==> config.mk <==
export PLATFORM = ihp-sg13g2
export DESIGN_NAME = word_uart_tx
export DESIGN_NICKNAME = d
export VERILOG_FILES = /design/src/rtl/uart_pkg.sv /design/src/rtl/uart_byte_tx.sv /design/src/rtl/word_uart_tx.sv
export SDC_FILE = /design/constraint.sdc
export NUM_CORES = 1
export LEC_CHECK = 0
export BUFFER_PORTS_ARGS = -buffer_cell sg13g2_buf_4
export CAP_MARGIN = 10
export CORE_UTILIZATION = 45
export CTS_CLUSTER_SIZE = 8
export DETAILED_ROUTE_END_ITERATION = 8
export GPL_TIMING_DRIVEN = 0
export PLACE_DENSITY = 0.71
export SYNTH_ARGS = -nofsm -noshare
export SYNTH_HDL_FRONTEND = slang
export SYNTH_SLANG_ARGS = --single-unit
==> constraint.sdc <==
create_clock -name clk -period 4.4 [get_ports clk]
set_clock_uncertainty 0.1 [all_clocks]
set_input_delay 0.44 -clock clk [delete_from_list [all_inputs] [get_ports clk]]
set_output_delay 0.44 -clock clk [all_outputs]
set_load 0.005 [all_outputs]
==> src/rtl/uart_pkg.sv <==
// Shared constants, FSM encoding and byte-select helper for the word UART transmitter.
package uart_pkg;

  localparam int unsigned DATA_BITS      = 8;
  localparam int unsigned BYTES_PER_WORD = 4;
  localparam logic        START_LVL      = 1'b0;
  localparam logic        STOP_LVL       = 1'b1;
  localparam logic        IDLE_LVL       = 1'b1;

  typedef enum logic [1:0] {
    StIdle,
    StStart,
    StData,
    StStop
  } uart_state_e;

  // Byte index 0 is the most significant byte of the word.
  function automatic logic [DATA_BITS-1:0] word_byte(input logic [31:0] word,
                                                     input logic [1:0]  idx);
    logic [DATA_BITS-1:0] b;
    case (idx)
      2'd0:    b = word[31:24];
      2'd1:    b = word[23:16];
      2'd2:    b = word[15:8];
      default: b = word[7:0];
    endcase
    return b;
  endfunction

endpackage

==> src/rtl/uart_byte_tx.sv <==
// One 8N1 byte serializer: owns the line FSM, baud counter and bit index.
// A byte_start in the last stop cycle chains the next byte with no idle gap.
module uart_byte_tx
  import uart_pkg::*;
#(
  parameter int unsigned CLKS_PER_BIT = 868
) (
  input  logic                 i_clk,
  input  logic                 i_rst_n,
  input  logic [DATA_BITS-1:0] i_byte,
  input  logic                 i_byte_start,
  output logic                 o_tx,
  output logic                 o_byte_done,
  output logic                 o_idle
);

  localparam int unsigned CntW = (CLKS_PER_BIT > 1) ? $clog2(CLKS_PER_BIT) : 1;
  localparam logic [CntW-1:0] CntMax = CntW'(CLKS_PER_BIT - 1);
  localparam logic [2:0] LastBit = 3'(DATA_BITS - 1);

  uart_state_e          r_state, w_state_d;
  logic [CntW-1:0]      r_cnt, w_cnt_d;
  logic [2:0]           r_bit_idx, w_bit_idx_d;
  logic [DATA_BITS-1:0] r_data, w_data_d;
  logic                 r_tx, w_tx_d;
  logic                 w_wrap;

  assign w_wrap = (r_cnt == CntMax);

  // Next-state logic; the counter reloads to zero on every state entry.
  always_comb begin
    w_state_d   = r_state;
    w_cnt_d     = r_cnt + CntW'(1);
    w_bit_idx_d = r_bit_idx;
    w_data_d    = r_data;
    o_byte_done = 1'b0;
    unique case (r_state)
      StIdle: begin
        w_cnt_d = '0;
        if (i_byte_start) begin
          w_state_d = StStart;
          w_data_d  = i_byte;
        end
      end
      StStart: begin
        if (w_wrap) begin
          w_state_d   = StData;
          w_cnt_d     = '0;
          w_bit_idx_d = '0;
        end
      end
      StData: begin
        if (w_wrap) begin
          w_cnt_d = '0;
          if (r_bit_idx == LastBit) begin
            w_state_d = StStop;
          end else begin
            w_bit_idx_d = r_bit_idx + 3'd1;
          end
        end
      end
      StStop: begin
        if (w_wrap) begin
          w_cnt_d     = '0;
          o_byte_done = 1'b1;
          if (i_byte_start) begin
            w_state_d = StStart;
            w_data_d  = i_byte;
          end else begin
            w_state_d = StIdle;
          end
        end
      end
      default: begin
        w_state_d = StIdle;
        w_cnt_d   = '0;
      end
    endcase
  end

  // Line level is derived from the next state so tx comes straight off a flop.
  always_comb begin
    w_tx_d = IDLE_LVL;
    unique case (w_state_d)
      StStart: w_tx_d = START_LVL;
      StData:  w_tx_d = w_data_d[w_bit_idx_d];
      StStop:  w_tx_d = STOP_LVL;
      default: w_tx_d = IDLE_LVL;
    endcase
  end

  // State, counter, shift byte and line register.
  always_ff @(posedge i_clk or negedge i_rst_n) begin
    if (!i_rst_n) begin
      r_state   <= StIdle;
      r_cnt     <= '0;
      r_bit_idx <= '0;
      r_data    <= '0;
      r_tx      <= IDLE_LVL;
    end else begin
      r_state   <= w_state_d;
      r_cnt     <= w_cnt_d;
      r_bit_idx <= w_bit_idx_d;
      r_data    <= w_data_d;
      r_tx      <= w_tx_d;
    end
  end

  assign o_tx   = r_tx;
  assign o_idle = (r_state == StIdle);

endmodule

==> src/rtl/word_uart_tx.sv <==
// Serializes 32-bit words as four 8N1 bytes, MSB byte first, with a one-deep pending buffer.
module word_uart_tx
  import uart_pkg::*;
#(
  parameter int unsigned CLKS_PER_BIT = 868
) (
  input  logic        clk,
  input  logic        rst_n,
  input  logic [31:0] word_in,
  input  logic        word_valid,
  output logic        tx,
  output logic        busy,
  output logic        word_done,
  output logic        overflow
);

  localparam logic [1:0] LastByte = 2'(BYTES_PER_WORD - 1);

  logic [31:0]          r_active, w_active_d;
  logic [31:0]          r_pending, w_pending_d;
  logic                 r_pend_full, w_pend_full_d;
  logic [1:0]           r_byte_idx, w_byte_idx_d;
  logic                 w_byte_start;
  logic                 w_byte_done;
  logic                 w_idle;
  logic                 w_word_end;
  logic [DATA_BITS-1:0] w_byte;

  assign w_word_end = w_byte_done && (r_byte_idx == LastByte);

  // Word acceptance, pending buffering and byte sequencing.
  always_comb begin
    w_active_d    = r_active;
    w_pending_d   = r_pending;
    w_pend_full_d = r_pend_full;
    w_byte_idx_d  = r_byte_idx;
    w_byte_start  = 1'b0;
    word_done     = 1'b0;
    overflow      = 1'b0;
    if (w_idle) begin
      if (word_valid) begin
        w_active_d   = word_in;
        w_byte_idx_d = '0;
        w_byte_start = 1'b1;
      end
    end else if (w_word_end) begin
      word_done    = 1'b1;
      w_byte_idx_d = '0;
      if (r_pend_full) begin
        // Pending moves up; a word arriving now takes its slot, so nothing drops.
        w_active_d    = r_pending;
        w_byte_start  = 1'b1;
        w_pend_full_d = word_valid;
        if (word_valid) begin
          w_pending_d = word_in;
        end
      end else if (word_valid) begin
        // Pending slot is empty and the line frees up this cycle: chain directly.
        w_active_d   = word_in;
        w_byte_start = 1'b1;
      end
    end else begin
      if (w_byte_done) begin
        w_byte_idx_d = r_byte_idx + 2'd1;
        w_byte_start = 1'b1;
      end
      if (word_valid) begin
        if (!r_pend_full) begin
          w_pending_d   = word_in;
          w_pend_full_d = 1'b1;
        end else begin
          overflow = 1'b1;
        end
      end
    end
    w_byte = word_byte(w_active_d, w_byte_idx_d);
  end

  // Word-level storage.
  always_ff @(posedge clk or negedge rst_n) begin
    if (!rst_n) begin
      r_active    <= '0;
      r_pending   <= '0;
      r_pend_full <= 1'b0;
      r_byte_idx  <= '0;
    end else begin
      r_active    <= w_active_d;
      r_pending   <= w_pending_d;
      r_pend_full <= w_pend_full_d;
      r_byte_idx  <= w_byte_idx_d;
    end
  end

  uart_byte_tx #(
    .CLKS_PER_BIT(CLKS_PER_BIT)
  ) u_byte_tx (
    .i_clk       (clk),
    .i_rst_n     (rst_n),
    .i_byte      (w_byte),
    .i_byte_start(w_byte_start),
    .o_tx        (tx),
    .o_byte_done (w_byte_done),
    .o_idle      (w_idle)
  );

  assign busy = !w_idle || r_pend_full;

endmodule
==> out/metrics.cfg, run 1 <==
[cells_and_area]
diodes=0
final_layout_size_suffix_gt1_share_pct=14.5
finalNetCount=668
areaGrowthSynthToFinish_pct=18.3
fin_area_um2=10700

[logic_synthesis]
yosysSeqAreaShare_pct=49.3
synthesis.nets=565
netlist_area_um2=9050
ys_types=35
synth_area_per_cell_um2=17.1
post-synth-top-area-cell=dfrbpq_1
yosysWarnings=1
yosys_register_bits=91
synth_top_area_share_pct=49.3
synthFlopType=dfrbpq_1
synthCells=530
synthTopCellsByArea=dfrbpq_1 49%, mux2_1 7.6%, nor2_1 5.6%

[drt]
avgRoutedWirePerCell_um=31.2
drtAntennaViolNets=0
route.detailed.drc=0
avgViaCountPerCell=6.97
routed_wl_um=19800
drtIter0Drc=357
vias=4436
drtPass1Iterations=5

[critical_path]
rr_endpoint=u_byte_tx.r_data[5]$_DFF_PN0_
r2r_slack_ns=1.85
start_kind=flop
worstPathRequired_ns=4.47
cp_cell_sequence=buf_4, and4_1, buf_4, buf_1, nand3_1, buf_2, nor2_1, buf_4, buf_1, buf_8, buf_1, nand3b_1, o21ai_1, a22oi_1, a221oi_1, a21oi_1
path_class=flop to flop
rr_startpoint=r_byte_idx[0]$_DFF_PN0_
critPathLaunch=r_byte_idx[0]$_DFF_PN0_
slowest_stage=buf_1
r2r_cells=16
path_max_fanout=8
cpPeakStageDelay_ns=0.21
end_kind=flop
cp.arrival_ns=2.62

[grt]
grt_max_degree=17
grtUsageTotal_pct=8.97
grt.overflow.total=0
grt_pass1_vias=4606
antenna_found_initial=0
grt_pass1_wl_um=31700

[placed_design]
hpwl_um=15000
placed_area_um2=9920
numPortBuffers=37
gp_congestion=0.483

[pwr]
p_leak_nw=638
powerDensity_nw_per_um2=189
ir_drop_mv=1.60

[timing]
setup_violations=0
grt_setup_unrepaired=no
tns_ns=0
finalCriticalPeriod_ns=2.55
period_share_pct=57.9
hold_violations=0
drv_slew=0
drv_fanout=1
fmax_mhz=392
worst_pin_slew_ns=0.400
maxSlewHeadroom_pct=84.0

[min_path]
worstHoldStart=r_pending[23]$_DFFE_PN0P_
holdPathEnd=r_active[23]$_DFF_PN0_
holdCritPathClass=flop to flop
min_path_cells=2

[clock_tree]
numCtsBuffers=17
cts_sinks=91
cts_resized=0
htree_levels=4
holdBufCountCts=0
clk_pin_slew_ns=0.03
cts_setup_buffers=0
cts_tree=done
cts_buffer_depth=2
root_buffer=buf_8
insertion_delay_ns=0.31

[floorplan]
io_pins=39
fp-row-count=37
coreArea_um2=19700
dieArea_um2=31300
die-height_um=177
taps=0
die_x_um=177
start_util_pct=45.8

[job]
drv_cap=0

[run_status]
status=finished with violations
violations=max-fanout violations

==> how the worst max path moves through the flow <==
stage	end	slack (ns)	cells past startpoint
2_1_floorplan	u_byte_tx.o_tx$_DFF_PN1_	2.63	10
3_3_place_gp	u_byte_tx.r_data[5]$_DFF_PN0_	2.43	8
3_5_place_dp	u_byte_tx.r_data[5]$_DFF_PN0_	1.87	16
4_1_cts	u_byte_tx.r_data[5]$_DFF_PN0_	1.85	16
5_1_grt	u_byte_tx.r_data[5]$_DFF_PN0_	1.59	16
6_report	u_byte_tx.r_data[5]$_DFF_PN0_	1.85	16
==> layout make-up <==
| cell class | instances | area, um2 |
|---|---|---|
| Sequential cell | 91 | 4460 |
| Timing Repair Buffer | 84 | 878 |
| Clock inverter | 5 | 27.2 |
| Buffer | 43 | 437 |
| Inverter | 15 | 81.6 |
| Fill cell | 1080 | 9040 |
| Multi-Input combinational cell | 381 | 4070 |
| Clock buffer | 17 | 749 |
==> cell usage after synthesis, drive strengths merged (15+ instances only) <==
cell,count
a22oi,19
nor3,26
nor2,70
mux2,38
nand2b,29
inv,15
dfrbpq,91
a221oi,19
o21ai,47
nand3,19
buf,43
a21oi,22
nand2,18
==> per-layer routing <==
| layer | vias to the layer above | GRT usage (%) | routed length (um) |
|---|---|---|---|
| Metal2 | 2074 | 21.5 | 9520 |
| Metal5 | - | 0 | 46 |
| Metal4 | 8 | 0.507 | 1080 |
| Metal3 | 183 | 14.6 | 9180 |
| Metal1 | 2171 | - | - |
==> sequential cells by signal, summed over array words and instances (netlist names) <==
| register | cells |
|---|---|
| u_byte_tx.r_bit_idx | 3 |
| r_byte_idx | 2 |
| r_active | 32 |
| u_byte_tx.r_data | 8 |
| u_byte_tx.r_state | 2 |
| u_byte_tx.o_tx | 1 |
| r_pending | 32 |
| r_pend_full | 1 |
| u_byte_tx.r_cnt | 10 |
==> through the flow <==
step	utilization, %	hold slack [ns]	power (mW)	std cells	setup WS, ns
final	54.2	0.211	2.02	636	1.85
after global routing	54.2	0.210	2.08	636	1.59
after CTS	54.2	0.211	2.03	636	1.85
after detailed placement	50.3	0.203	1.23	614	1.87
after global placement	48.6	0.194	1.22	567	2.43
after floorplan	-	0.177	1.18	530	2.63
==> worst max-delay path: cells and delay by family, from the launching register on <==
kind,cells,cell delay (ns)
DFF,1,0.18
buffers and inverters,8,1.16
and+or+nand+nor,4,0.51
AOI/OAI and AO/OA,4,0.46
==> power by group <==
| group | internal, mW | switching [mW] |
|---|---|---|
| Combinational | 0.0484 | 0.0381 |
| Clock | 0.548 | 0.253 |
| Sequential | 1.12 | 0.0136 |
==> cell usage in the layout (no fill, tap or decap), types with 19 or more instances in the layout <==
| master | count |
|---|---|
| buf_4 | 42 |
| nor3_1 | 23 |
| mux2_1 | 38 |
| a21oi_1 | 21 |
| o21ai_1 | 47 |
| buf_1 | 68 |
| nor2_1 | 70 |
| dfrbpq_1 | 91 |
| inv_1 | 20 |
| nand2b_1 | 26 |
| nand3_1 | 19 |
| a221oi_1 | 19 |
| a22oi_1 | 19 |
==> cells by family after synthesis <==
kind of cell / Yosys count / synth area share, %
AND/OR/NAND/NOR: 220 / 22.6
AO/OA/AOI/OAI: 111 / 12.9
flip-flops: 91 / 49.3
buffers and inverters: 58 / 5.74
multiplexers: 38 / 7.62
XOR/XNOR: 12 / 1.93
Note: power is estimated with default switching activity, not from simulation.
==> run 2, diff against run 1 <==
==> constraint.sdc (replaced) <==
create_clock -name clk -period 2.4 [get_ports clk]
set_clock_uncertainty 0.1 [all_clocks]
set_input_delay 0.24 -clock clk [delete_from_list [all_inputs] [get_ports clk]]
set_output_delay 0.24 -clock clk [all_outputs]
set_load 0.005 [all_outputs]
==> run 2 against run 1 <==
  * The run still ends with max-fanout violations unresolved
  * Via count shrank 0.41%
  * Register-to-register slack lost 1.7 ns
  * Clock power grew 83%
  * Critical path type unchanged
==> out/metrics.cfg, run 2 (same netlist as run 1, synthesis figures left out) <==
[run_status]
status=finished with violations
violations=max-fanout violations

[cells_and_area]
regArea_um2=4460  ; unchanged
fin_area_um2=10700  ; +0.29%
multi_input_area_um2=4070  ; unchanged
diodes=0  ; unchanged
fillCellCount=1078  ; -0.19%
top_regs=r_active (32), r_pending (32), u_byte_tx.r_cnt (10)
final_cell_mix=91 x dfrbpq_1, 70 x nor2_1, 65 x buf_1
layout_commonest_cell=dfrbpq_1
final_layout_size_suffix_gt1_share_pct=15.1  ; +0.61 points
finalNetCount=669  ; +0.15%
final_cells=637  ; +0.16%
areaGrowthSynthToFinish_pct=18.6

[floorplan]
dieArea_um2=31300  ; unchanged
start_util_pct=45.8  ; unchanged
fp-row-count=37  ; unchanged
die_x_um=177  ; unchanged
taps=0  ; unchanged
coreArea_um2=19700  ; unchanged
io_pins=39  ; unchanged
die-height_um=177  ; unchanged

[critical_path]
path_max_fanout=8  ; unchanged
worstPathRequired_ns=2.47  ; -2.00 ns
start_kind=flop
rr_startpoint=r_byte_idx[0]$_DFF_PN0_
cp.arrival_ns=2.28  ; -0.34 ns
path_class=flop to flop
r2r_slack_ns=0.19  ; -1.66 ns
r2r_cells=11  ; -5
end_kind=flop
rr_endpoint=r_pending[19]$_DFFE_PN0P_

[min_path]
min_path_cells=2  ; unchanged
worstHoldStart=word_in[17]
holdPathEnd=r_pending[17]$_DFFE_PN0P_
holdCritPathClass=primary input to flop

[grt]
grt.overflow.total=0  ; unchanged
grt_pass1_vias=4601  ; -0.11%
grt_pass1_wl_um=31600  ; about the same
grt_max_degree=17  ; unchanged
grt_util_metal4_pct=0.507  ; unchanged
metal2_usage_pct=21.5  ; unchanged
grtUsageTotal_pct=8.96  ; about the same
use_metal3_pct=14.6  ; -0.022 points
antenna_found_initial=0  ; unchanged
busiest_layer=Metal2

[placed_design]
hpwl_um=15000  ; unchanged
placed_area_um2=9920  ; unchanged
place_inst=614  ; unchanged
gp_congestion=0.483  ; unchanged
numPortBuffers=37  ; unchanged

[clock_tree]
holdBufCountCts=0  ; unchanged
clk_pin_slew_ns=0.03  ; about the same
cts_sinks=91  ; unchanged
numCtsBuffers=17  ; unchanged
cts_buffer_depth=2  ; unchanged
htree_levels=4  ; unchanged
root_buffer=buf_8
cts_tree=done
insertion_delay_ns=0.30  ; about the same

[drt]
vias=4418  ; -0.41%
route.detailed.drc=0  ; unchanged
wl_metal2_um=9540  ; +0.20%
avgViaCountPerCell=6.94  ; -0.56%
drtIter0Drc=354  ; -0.84%
drtPass1Iterations=4  ; -1
metal4_length_um=1030  ; -5.0%
drtAntennaViolNets=0  ; unchanged
wl_metal3_um=9330  ; +1.6%
avgRoutedWirePerCell_um=31.2  ; +0.20%
routed_wl_um=19900  ; +0.35%

[pwr]
power_frac_clock_pct=39.6  ; about the same
switching_power_uw=561  ; +84%
p_int_mw=3.15  ; +83%
powerDensity_nw_per_um2=346  ; +83%
fin_total_pwr_mw=3.71  ; +83%
swShare_pct=15.1  ; +0.035 points
p_seq_share_pct=56.1  ; about the same
ir_drop_mv=2.93  ; +83%
p_leak_nw=636  ; -0.22%
combPwrFrac_pct=4.3  ; about the same

[job]
drv_cap=0  ; unchanged

[timing]
hold_violations=0  ; unchanged
period_share_pct=92.0  ; +34 points
setup_violations=0  ; unchanged
finalCriticalPeriod_ns=2.21  ; -0.341 ns
maxSlewHeadroom_pct=84.0  ; about the same
drv_fanout=1  ; unchanged
worst_pin_slew_ns=0.400  ; -0.0000134 ns
fmax_mhz=453  ; +15%
drv_slew=0  ; unchanged
grt_setup_unrepaired=no

run 2: through the flow:
step	hold WS, ns	util (%)	worst slack (ns)	setup TNS, ns
5_1_grt	0.0104	54.4	0.00409	0
6_report	0.0354	54.4	0.191	0
4_1_cts	0.0204	54.2	0.0245	0
3_3_place_gp	0.194	48.6	0.523	0
3_5_place_dp	0.203	50.3	-0.130	-0.384
2_1_floorplan	0.177	-	0.719	0
run 2: critical path: stages, from the launching register on:
cell and delay, ns:
dfrbpq_1 0.18, buf_4 0.11, and4_1 0.17, buf_4 0.09, buf_4 0.11, nand3_1 0.10, buf_1 0.16, xnor2_1 0.13
nor3_2 0.22, buf_2 0.18, buf_1 0.29, mux2_1 0.23
run 2: how the worst max path moves through the flow:
stage,from,end,slack (ns),cells past startpoint
6_report,r_byte_idx[0]$_DFF_PN0_,r_pending[19]$_DFFE_PN0P_,0.19,11
3_5_place_dp,r_byte_idx[0]$_DFF_PN0_,u_byte_tx.r_data[5]$_DFF_PN0_,-0.13,16
4_1_cts,r_byte_idx[0]$_DFF_PN0_,u_byte_tx.r_data[5]$_DFF_PN0_,0.02,16
2_1_floorplan,u_byte_tx.r_cnt[2]$_DFF_PN0_,u_byte_tx.o_tx$_DFF_PN1_,0.72,10
5_1_grt,r_byte_idx[0]$_DFF_PN0_,u_byte_tx.r_data[5]$_DFF_PN0_,0.004,16
3_3_place_gp,r_byte_idx[0]$_DFF_PN0_,u_byte_tx.r_data[5]$_DFF_PN0_,0.52,13
run 2: power groups by stage:
stage,clock network [mW],registers (mW),logic [mW]
finish,1.47,2.08,0.159
global route,1.54,2.09,0.176
CTS,1.48,2.08,0.159
detailed placement,0,2.10,0.157
global placement,0,2.10,0.144
floorplan,0,2.09,0.0787
run 2: what timing repair did:
item                       in CTS  in global routing
gates resized for setup         2                  5
pin swaps                       0                  2
setup endpoints to repair       6                 27
cloned                          0                  0
setup buffers                   0                  1
run 2: layer usage:
layer,part of all wire (%),vias up
Metal1,-,2174
Metal2,48,2064
Metal3,47,177
Metal4,5.2,3
Metal5,0.025,-
run 2: layout make-up:
cell class              instances  share of cell area (%)
plain buffers                  43                    4.07
inverters                      15                   0.761
repair buffers                 85                    8.47
clock buffers                  17                    6.98
clock inverters                 5                   0.254
multi-input cells             381                    37.9
flip-flops and latches         91                    41.5
==> run 3, diff against run 2 <==
--- a/config.mk
+++ b/config.mk
@@ -5,7 +5,7 @@
 export SDC_FILE = /design/constraint.sdc
 export NUM_CORES = 1
 export LEC_CHECK = 0
-export BUFFER_PORTS_ARGS = -buffer_cell sg13g2_buf_4
+export BUFFER_PORTS_ARGS = -buffer_cell sg13g2_buf_2
 export CAP_MARGIN = 10
 export CORE_UTILIZATION = 45
 export CTS_CLUSTER_SIZE = 8
==> run 3 against run 2 <==
  * First-iteration DRC count shrank 8.8%
  * Sequential cell count is the same
  * Combinational power down 8%
  * Clock power barely moved
  * Global-route usage is 0.25 points lower
  * Total power grew 0.16%
  * The flow still finishes with violations (max-fanout violations)
  * Wire length is 1.5% lower
  * Maximum frequency is 3.1% lower
  * Die area stayed put
  * Critical path type unchanged
  * Worst setup slack lost 0.070 ns
  * Utilization down 1.1 points
  * Worst hold slack gained 0.0027 ns
==> out/metrics.cfg, run 3 (same netlist as run 1, synthesis figures left out) <==
[cells_and_area]
final_cell_mix=91 x dfrbpq_1, 70 x nor2_1, 65 x buf_1
finalNetCount=668  ; -0.15%
multi_input_area_um2=4070  ; unchanged
top_regs=r_active (32), r_pending (32), u_byte_tx.r_cnt (10)
final_layout_size_suffix_gt1_share_pct=14.9  ; -0.13 points
fillCellCount=1053  ; -2.3%
areaGrowthSynthToFinish_pct=16.2
diodes=0  ; unchanged
final_util_pct=53.3  ; -1.1 points
regArea_um2=4460  ; unchanged
layout_commonest_cell=dfrbpq_1

[placed_design]
numPortBuffers=37  ; unchanged
hpwl_um=14900  ; -0.97%
gp_congestion=0.483  ; about the same

[critical_path]
cpPeakStageDelay_ns=0.21  ; -0.08 ns
cpMostUsedCell=buf_4
path_max_fanout=8  ; unchanged
r2r_slack_ns=0.12  ; -0.07 ns
path_class=flop to flop
cp_cell_sequence=buf_4, and4_1, buf_4, buf_2, nand3_1, buf_2, nor2_1, buf_4, buf_4, buf_2, buf_1, o21ai_1, a221oi_1, o21ai_1, a21oi_1
worstPathRequired_ns=2.46  ; about the same
start_kind=flop
slowest_stage=buf_1
cp.arrival_ns=2.34  ; +0.06 ns
end_kind=flop

[grt]
grt_max_degree=17  ; unchanged
antenna_found_initial=0  ; unchanged
grt_pass1_vias=4541  ; -1.3%
grtUsageTotal_pct=8.71  ; -0.25 points
grt.overflow.total=0  ; unchanged
grt_pass1_wl_um=30800  ; -2.5%

[clock_tree]
cts_tree=done
root_buffer=buf_8
cts_sinks=91  ; unchanged
numCtsBuffers=17  ; unchanged
insertion_delay_ns=0.30  ; about the same
holdBufCountCts=0  ; unchanged
cts_buffer_depth=2  ; unchanged
htree_levels=4  ; unchanged
clk_pin_slew_ns=0.03  ; about the same

[drt]
drtPass1Iterations=4  ; unchanged
drtAntennaViolNets=0  ; unchanged
drtIter0Drc=323  ; -8.8%
avgViaCountPerCell=6.96  ; +0.36%
wl_metal3_um=9260  ; -0.75%
metal4_length_um=785  ; -24%
avgRoutedWirePerCell_um=30.8  ; -1.4%
routed_wl_um=19600  ; -1.5%
vias=4427  ; +0.20%
route.detailed.drc=0  ; unchanged
wl_metal2_um=9560  ; +0.17%

[timing]
worst_pin_slew_ns=0.382  ; -0.0178 ns
grt_setup_unrepaired=no
fmax_mhz=439  ; -3.1%
setup_violations=0  ; unchanged
maxSlewHeadroom_pct=84.7  ; +0.71 points
tns_ns=0  ; unchanged
finalCriticalPeriod_ns=2.28  ; +0.0704 ns
hold_violations=0  ; unchanged
period_share_pct=95.0  ; +2.9 points
drv_fanout=1  ; unchanged
drv_slew=0  ; unchanged

[floorplan]
start_util_pct=45.8  ; unchanged
die-height_um=177  ; unchanged
taps=0  ; unchanged
dieArea_um2=31300  ; unchanged
fp-row-count=37  ; unchanged
die_x_um=177  ; unchanged
coreArea_um2=19700  ; unchanged
io_pins=39  ; unchanged

[pwr]
ir_drop_mv=4.45  ; +52%
p_leak_nw=652  ; +2.4%
powerDensity_nw_per_um2=353  ; +2.2%

[run_status]
status=finished with violations
violations=max-fanout violations

[min_path]
holdCritPathClass=primary input to flop

[job]
drv_cap=0  ; unchanged

## run 3: cell count changes in the layout (fill, tap and decap cells not counted)
| cell | previous run | this run |
|---|---|---|
| buf_2 | 14 | 51 |
| buf_4 | 45 | 7 |
## run 3: worst max-delay path, delay by kind of cell, from the launching register on
kind            cells  cell delay (ns)
buf+inv             8             0.99
compound gates      4             0.55
flops               1             0.18
simple gates        3             0.33
## run 3: final cells by class
cell class | count | area share, %
flip-flops and latches | 91 | 42.4
multi-input cells | 381 | 38.7
clock buffers | 17 | 7.13
repair buffers | 84 | 6.59
plain buffers | 43 | 4.16
inverters | 15 | 0.776
clock inverters | 5 | 0.259
## run 3: worst paths after layout
check | startpoint | cells after the start | to
min in group asynchronous | rst_n | 2 | r_active[4]$_DFF_PN0_
max in group asynchronous | rst_n | 4 | r_active[19]$_DFF_PN0_
setup reg to reg | r_byte_idx[0]$_DFF_PN0_ | 15 | u_byte_tx.r_data[4]$_DFF_PN0_
hold / removal | word_in[25] | 2 | r_pending[25]$_DFFE_PN0P_
setup / recovery | r_byte_idx[0]$_DFF_PN0_ | 15 | u_byte_tx.r_data[4]$_DFF_PN0_
hold reg to reg | r_pending[15]$_DFFE_PN0P_ | 2 | r_active[15]$_DFF_PN0_
## run 3: through the flow
stage          instance area, um2  setup slack (ns)  power [mW]  hold WS, ns  std cells
2_1_floorplan                9050             0.719        2.17        0.177        530
3_3_place_gp                 9380             0.531        2.23        0.194        567
3_5_place_dp                 9720           -0.0624        2.24        0.197        613
4_1_cts                     10500            0.0678        3.73       0.0107        635
5_1_grt                     10500            0.0172        3.81       0.0138        636
6_report                    10500             0.121        3.72       0.0382        636
## run 3: repair_timing
action / CTS / global route
pin swaps: 0 / 1
resized for setup: 2 / 3
setup buffers: 0 / 1
endpoints found under the setup margin: 4 / 4
## run 3: per-layer routing
layer | vias to the layer above | track usage (%) | part of all wire, %
Metal5 | - | 0 | 0
Metal1 | 2164 | - | -
Metal2 | 2110 | 20.6 | 49
Metal4 | 0 | 0.217 | 4.0
Metal3 | 153 | 14.6 | 47
## run 3: power by group
group / internal (mW) / switching (mW) / total [mW]
logic: 0.0767 / 0.0703 / 0.147
registers: 2.06 / 0.0253 / 2.08
clock network: 1.00 / 0.483 / 1.49
total: 3.14 / 0.579 / 3.72
